### config.mk
export PLATFORM = asap7
export DESIGN_NAME = vga_cell_renderer
export DESIGN_NICKNAME = d
export VERILOG_FILES = /design/src/rtl/vga_cell_renderer.sv
export SDC_FILE = /design/constraint.sdc
export NUM_CORES = 2
export LEC_CHECK = 0
export ABC_AREA = 0
export BUFFER_PORTS_ARGS = -buffer_cell BUFx2_ASAP7_75t_R
export CELL_PAD_IN_SITES_DETAIL_PLACEMENT = 0
export CELL_PAD_IN_SITES_GLOBAL_PLACEMENT = 1
export CORE_MARGIN = 1.5
export CORE_UTILIZATION = 52
export CORNER = TC
export CTS_CLUSTER_SIZE = 14
export DETAILED_ROUTE_END_ITERATION = 8
export PLACE_DENSITY = 0.87
export SLEW_MARGIN = 10
export SYNTH_ARGS = -nofsm -noshare
export SYNTH_HDL_FRONTEND = slang
export SYNTH_SLANG_ARGS = --single-unit
### constraint.sdc
# times in ps, capacitances in fF
create_clock -name clk -period 3550 [get_ports clk]
set_input_delay 0 -clock clk [delete_from_list [all_inputs] [get_ports clk]]
set_output_delay 0 -clock clk [all_outputs]
set_load 5 [all_outputs]
### src/rtl/vga_cell_renderer.sv
// -----------------------------------------------------------------------------
// vga_cell_renderer
//   Pixel stage that sits right after the VGA sync/timing generator. It paints
//   a COLS x ROWS grid of square cells (side 2**CELL_LOG2 pixels) whose codes
//   live in a register board, draws grid lines and a background, and delays the
//   sync/blank strobes so they stay aligned with the 2-cycle RGB pipeline.
//   Game logic writes a shadow board; a falling edge of vsync_in copies the
//   shadow into the displayed (live) board in one cycle, so a frame never tears.
//
// Ports
//   clk, rst                 pixel clock, asynchronous active-high reset
//   x, y                     pixel coordinates from the timing generator
//   hsync_in, vsync_in       active-low syncs; blank_n_in = 1 in active video
//   wr_en/wr_col/wr_row/     shadow-board write request; wr_ack pulses the
//   wr_code, wr_ack          cycle after an in-range write is taken
//   frame_commit             pulses in the cycle the shadow->live copy lands
//   hsync_out, vsync_out,    sync/blank delayed by 2 cycles
//   blank_n_out
//   red, green, blue         8-bit colour, 2 cycles after x/y
// -----------------------------------------------------------------------------
module vga_cell_renderer #(
    parameter int          COLS       = 16,
    parameter int          ROWS       = 12,
    parameter int          CELL_LOG2  = 5,
    parameter int          X0         = 64,
    parameter int          Y0         = 48,
    parameter logic [23:0] BORDER_RGB = 24'hFFFFFF,
    parameter logic [23:0] BG_RGB     = 24'h000040
) (
    input  logic       clk,
    input  logic       rst,
    input  logic [9:0] x,
    input  logic [9:0] y,
    input  logic       hsync_in,
    input  logic       vsync_in,
    input  logic       blank_n_in,
    input  logic       wr_en,
    input  logic [3:0] wr_col,
    input  logic [3:0] wr_row,
    input  logic [1:0] wr_code,
    output logic       wr_ack,
    output logic       frame_commit,
    output logic       hsync_out,
    output logic       vsync_out,
    output logic       blank_n_out,
    output logic [7:0] red,
    output logic [7:0] green,
    output logic [7:0] blue
);

    // Grid bounds held at 11 bits so the right/bottom edge cannot wrap.
    localparam logic [10:0] X_LO = 11'(X0);
    localparam logic [10:0] X_HI = 11'(X0 + (COLS << CELL_LOG2));
    localparam logic [10:0] Y_LO = 11'(Y0);
    localparam logic [10:0] Y_HI = 11'(Y0 + (ROWS << CELL_LOG2));
    localparam logic [9:0]  X0_W = 10'(X0);
    localparam logic [9:0]  Y0_W = 10'(Y0);

    // Boards: one 2-bit code per cell.
    logic [1:0] r_shadow [0:ROWS-1][0:COLS-1];
    logic [1:0] r_live   [0:ROWS-1][0:COLS-1];

    logic       r_vsync_prev;
    logic       r_wr_ack;
    logic       r_frame_commit;

    // Stage 1 registers
    logic [3:0] r_s1_col;
    logic [3:0] r_s1_row;
    logic       r_s1_in_grid;
    logic       r_s1_border;
    logic       r_s1_blank_n;
    logic       r_s1_hsync;
    logic       r_s1_vsync;

    // Stage 2 registers
    logic [23:0] r_rgb;
    logic        r_hsync;
    logic        r_vsync;
    logic        r_blank_n;

    logic [9:0]           w_dx;
    logic [9:0]           w_dy;
    logic [CELL_LOG2-1:0] w_dx_low;
    logic [CELL_LOG2-1:0] w_dy_low;
    logic                 w_in_grid;
    logic                 w_border;
    logic                 w_wr_ok;
    logic                 w_vs_fall;
    logic [1:0]           w_cell_code;
    logic [23:0]          w_cell_rgb;
    logic [23:0]          w_pixel_rgb;

    // -------------------------------------------------------------------------
    // Stage 1 geometry. dx/dy wrap left of / above the grid; in_grid therefore
    // compares the raw coordinates, never dx/dy.
    // -------------------------------------------------------------------------
    always_comb begin
        w_dx      = x - X0_W;
        w_dy      = y - Y0_W;
        w_dx_low  = w_dx[CELL_LOG2-1:0];
        w_dy_low  = w_dy[CELL_LOG2-1:0];
        w_in_grid = ({1'b0, x} >= X_LO) && ({1'b0, x} < X_HI) &&
                    ({1'b0, y} >= Y_LO) && ({1'b0, y} < Y_HI);
        w_border  = (w_dx_low == '0) || (w_dx_low == '1) ||
                    (w_dy_low == '0) || (w_dy_low == '1);
    end

    always_ff @(posedge clk or posedge rst) begin
        if (rst) begin
            r_s1_col     <= '0;
            r_s1_row     <= '0;
            r_s1_in_grid <= 1'b0;
            r_s1_border  <= 1'b0;
            r_s1_blank_n <= 1'b0;
            r_s1_hsync   <= 1'b1;
            r_s1_vsync   <= 1'b1;
        end else begin
            r_s1_col     <= 4'(w_dx >> CELL_LOG2);
            r_s1_row     <= 4'(w_dy >> CELL_LOG2);
            r_s1_in_grid <= w_in_grid;
            r_s1_border  <= w_border;
            r_s1_blank_n <= blank_n_in;
            r_s1_hsync   <= hsync_in;
            r_s1_vsync   <= vsync_in;
        end
    end

    // -------------------------------------------------------------------------
    // Stage 2 colour. The cell index is only meaningful inside the grid, so the
    // board is not consulted elsewhere.
    // -------------------------------------------------------------------------
    // NOTE: every signal written in an always_comb gets a default first, so no
    // path leaves it unassigned and no latch is inferred.
    always_comb begin
        w_cell_code = 2'b00;
        if (r_s1_in_grid) begin
            w_cell_code = r_live[r_s1_row][r_s1_col];
        end

        w_cell_rgb = 24'h000000;
        case (w_cell_code)
            2'd0: w_cell_rgb = 24'h000000;
            2'd1: w_cell_rgb = 24'hFF0000;
            2'd2: w_cell_rgb = 24'hFFFF00;
            2'd3: w_cell_rgb = 24'h0000FF;
            default: w_cell_rgb = 24'h000000;
        endcase

        w_pixel_rgb = 24'h000000;
        if (!r_s1_blank_n) begin
            w_pixel_rgb = 24'h000000;
        end else if (!r_s1_in_grid) begin
            w_pixel_rgb = BG_RGB;
        end else if (r_s1_border) begin
            w_pixel_rgb = BORDER_RGB;
        end else begin
            w_pixel_rgb = w_cell_rgb;
        end
    end

    always_ff @(posedge clk or posedge rst) begin
        if (rst) begin
            r_rgb     <= '0;
            r_hsync   <= 1'b1;
            r_vsync   <= 1'b1;
            r_blank_n <= 1'b0;
        end else begin
            r_rgb     <= w_pixel_rgb;
            r_hsync   <= r_s1_hsync;
            r_vsync   <= r_s1_vsync;
            r_blank_n <= r_s1_blank_n;
        end
    end

    // -------------------------------------------------------------------------
    // Shadow writes and once-per-frame commit.
    // -------------------------------------------------------------------------
    assign w_wr_ok   = wr_en && ({1'b0, wr_col} < 5'(COLS)) && ({1'b0, wr_row} < 5'(ROWS));
    assign w_vs_fall = r_vsync_prev && !vsync_in;

    always_ff @(posedge clk or posedge rst) begin
        if (rst) begin
            // NOTE: the boards are plain flip-flops rather than a RAM macro, so
            // they can take the asynchronous clear along with everything else.
            r_shadow       <= '{default: '0};
            r_live         <= '{default: '0};
            r_vsync_prev   <= 1'b1;
            r_wr_ack       <= 1'b0;
            r_frame_commit <= 1'b0;
        end else begin
            r_vsync_prev   <= vsync_in;
            r_wr_ack       <= w_wr_ok;
            r_frame_commit <= w_vs_fall;
            // NOTE: non-blocking assignments make a same-cycle write and commit
            // copy the pre-write shadow; the new code waits for the next frame.
            if (w_vs_fall) begin
                r_live <= r_shadow;
            end
            if (w_wr_ok) begin
                r_shadow[wr_row][wr_col] <= wr_code;
            end
        end
    end

    assign wr_ack       = r_wr_ack;
    assign frame_commit = r_frame_commit;
    assign hsync_out    = r_hsync;
    assign vsync_out    = r_vsync;
    assign blank_n_out  = r_blank_n;
    assign red          = r_rgb[23:16];
    assign green        = r_rgb[15:8];
    assign blue         = r_rgb[7:0];

endmodule

==> impl_metrics.tcl <==
set metrics [dict create \
    slew_headroom_pct 14.2 \
    drtIter0Drc 1084 \
    cts_tree "done" \
    yosysWarnings 1 \
    first_global_vias 32300 \
    reg2reg_setup_slack_ps 2917 \
    layout_common_cells "NAND2x1 (820), DFFASRHQNx1 (790), TIEHIx1 (790), OA21x2 (626), INVx1 (308)" \
    synth_flop_cell "DFFASRHQNx1" \
    cts_buffers 66 \
    critPathKind "reg2reg" \
    hold_depth 5 \
    pwr-share-seq_pct 44.8 \
    netSwitchingPower_uw 161 \
    cp-end-kind "register" \
    hpwl_mm 7.85 \
    core_area_um2 1080 \
    fin_crit_ps 633 \
    p_sw_share_pct 28.7 \
    cts-htree-levels 3 \
    drtPass1Iterations 6 \
    tightestPinTransition_ps 275 \
    p_int_uw 400 \
    r2r_start "r_s1_row[1]" \
    async_reset_ff_share_pct 100 \
    area_delta_synth_final_pct 11.5 \
    grt_start_max_net_pins 179 \
    start_kind "register" \
    syn-instance-count 3733 \
    clock.fmax_ghz 1.58 \
    synth_compound_area_share_pct 20.0 \
    ant_nets 0 \
    port_buffers 64 \
    period_share_pct 17.8 \
    drt-total-wl_mm 12.8 \
    clkTransAtPathRegs_ps 14 \
    crit_required_ps 3633 \
    clkLatencyLatePin_ps 104 \
    cts-root-buf "BUFx8" \
    synthSimpleGateAreaFrac_pct 20.4 \
    rr_worst_depth 10 \
    min_to "r_shadow[116]" \
    final_util_pct 58.6 \
    std_cell_rows 121 \
    overflow 0 \
    drc 0 \
    nets 4591 \
    ys_ff_latch 790 \
    fillers 5492 \
    clk_path_buf_depth 3 \
    p_clk_share_pct 39.4 \
    hold_start "wr_row[0]" \
    gp_congestion 0.575 \
    critical_path_arrival_ps 716 \
    clkSinkCount 790 \
    final_area_um2 630 \
    synth_area_um2 565 \
    hold_violations 0 \
    critPathLaunch "r_s1_row[1]" \
    ir_worst_vdd_uv 301 \
    num_io_pins 65 \
    rsz0062_at_grt "no" \
    worstPathMaxFanout 156 \
    grtUsageTotal_pct 11.6 \
    multiInputGateArea_um2 229 \
    seq_area_frac_synth_pct 53.0 \
    seq_area_um2 299 \
    netlist-cell-type-count 42 \
    p_per_area_nw_per_um2 891 \
    clock_skew_ps 10.3 \
    die_y_um 36.0 \
    cap_violations 0 \
    post-place-ws_ps 2952 \
    finalSetupTns_ps 0 \
    synth_comb_area_leader "simple AND/OR/NAND/NOR gates" \
    hold_class "in2reg" \
    status "finished clean" \
    antennaDiodeCount 0 \
    synthAdderAreaFrac_pct 0 \
    setup_violations 0 \
    synth-xor-area-share_pct 0.201 \
    start_util_pct 52.5 \
    postLayoutSetupSlackWorst_ps 2917 \
    vias_per_cell 7.72 \
    p_comb_share_pct 15.8 \
    drive_above_1_share_pct 30.2 \
    drv_slew 0 \
    dieArea_um2 1290 \
    placedInstanceArea_um2 595 \
    power_uw 562 \
    grt_pass1_wl_mm 19.1 \
    r2r-end "r_rgb[15]" \
    final_common_cell "NAND2x1" \
    syn_area_per_cell_um2 0.151 \
    die_w_um 36.0 \
    vias 37500 \
    leakage_uw 0.484 \
    wl_per_cell_um 2.63 \
]
==> synthesized netlist by cell type, types with 23 or more instances <==
library cell	count	area [µm²]
AND3x1	56	4.90
OA211x2	169	19.7
NOR2x1	35	3.06
AO21x1	30	2.62
INVx1	310	13.6
DFFASRHQNx1	790	299
BUFx2	253	18.4
AND2x2	203	17.8
AOI21x1	159	18.5
OA33x2	23	3.35
NAND2x1	820	71.7
OR3x1	127	11.1
OA21x2	626	63.9
==> cell type report <==
cell class              instances  area share (%)
well taps                     303            1.40
repair buffers                246            3.56
tie cells                     790            5.48
flip-flops and latches        790            47.5
clock buffers                  67            3.20
clock inverters                 7           0.264
multi-input cells            2348            36.4
inverters                     313            2.20
==> layer usage <==
metal  vias to the layer above  track usage [%]  routed length, µm
M6                           0                0                 24
M5                          14             1.97                286
M4                         214             2.35               1510
M2                       21700             28.3               4420
M1                       13100                -                  -
M3                        2551             24.3               6530
M7                           -                0                  0
==> cells by family (layout without fill, tap and decap cells) <==
| kind of cell | count (synthesis) | in the layout |
|---|---|---|
| AND/OR/NAND/NOR | 1303 | 1303 |
| XOR/XNOR | 7 | 7 |
| other | 1 | 790 |
| buffers and inverters | 594 | 633 |
| AO/OA/AOI/OAI | 1038 | 1038 |
| flip-flops | 790 | 790 |
==> metrics by stage <==
step                hold WS (ps)  std cells
detailed placement          5.51       4645
global placement            5.51       4644
finish                      9.07       4864
global route                2.13       4864
CTS                         1.08       4856
floorplan                  -10.4       4522
==> registers in the layout, indices dropped and copies added (netlist names), 4 cells and up <==
register and flops:
r_live 384, r_shadow 384, r_rgb 4, r_s1_col 4, r_s1_row 4
==> power by group through the flow <==
stage                     registers (µW)  logic (µW)  clock network [µW]
final                                252        88.9                 221
after global routing                 252        92.9                 230
after detailed placement             256        84.0                   0
after global placement               256        83.3                   0
after CTS                            252        87.0                 222
after floorplan                      266        76.5                   0
==> critical path: stages, from the launching register on <==
cell and delay, ps:
DFFASRHQNx1 74, BUFx10 62, BUFx6f 64, OA211x2 94, OA21x2 28, OA33x2 37
OR2x2 24, AO33x2 45, AO221x1 46, OR3x1 35, AOI21x1 12
==> worst max-delay path by stage <==
stage,end,slack [ps],cells after the start
final,r_rgb[15],2917,10
after global routing,r_rgb[15],2915,10
after CTS,r_rgb[15],2954,10
after detailed placement,r_rgb[15],2952,10
after global placement,r_rgb[15],2959,10
after floorplan,hsync_out,554,1
==> timing repair <==
item	in CTS	in global routing
hold buffers	137	1
endpoints found under the setup margin	0	0
setup buffers	0	0
hold endpoints to repair	208	2
Power figures use the tool's default switching activity.
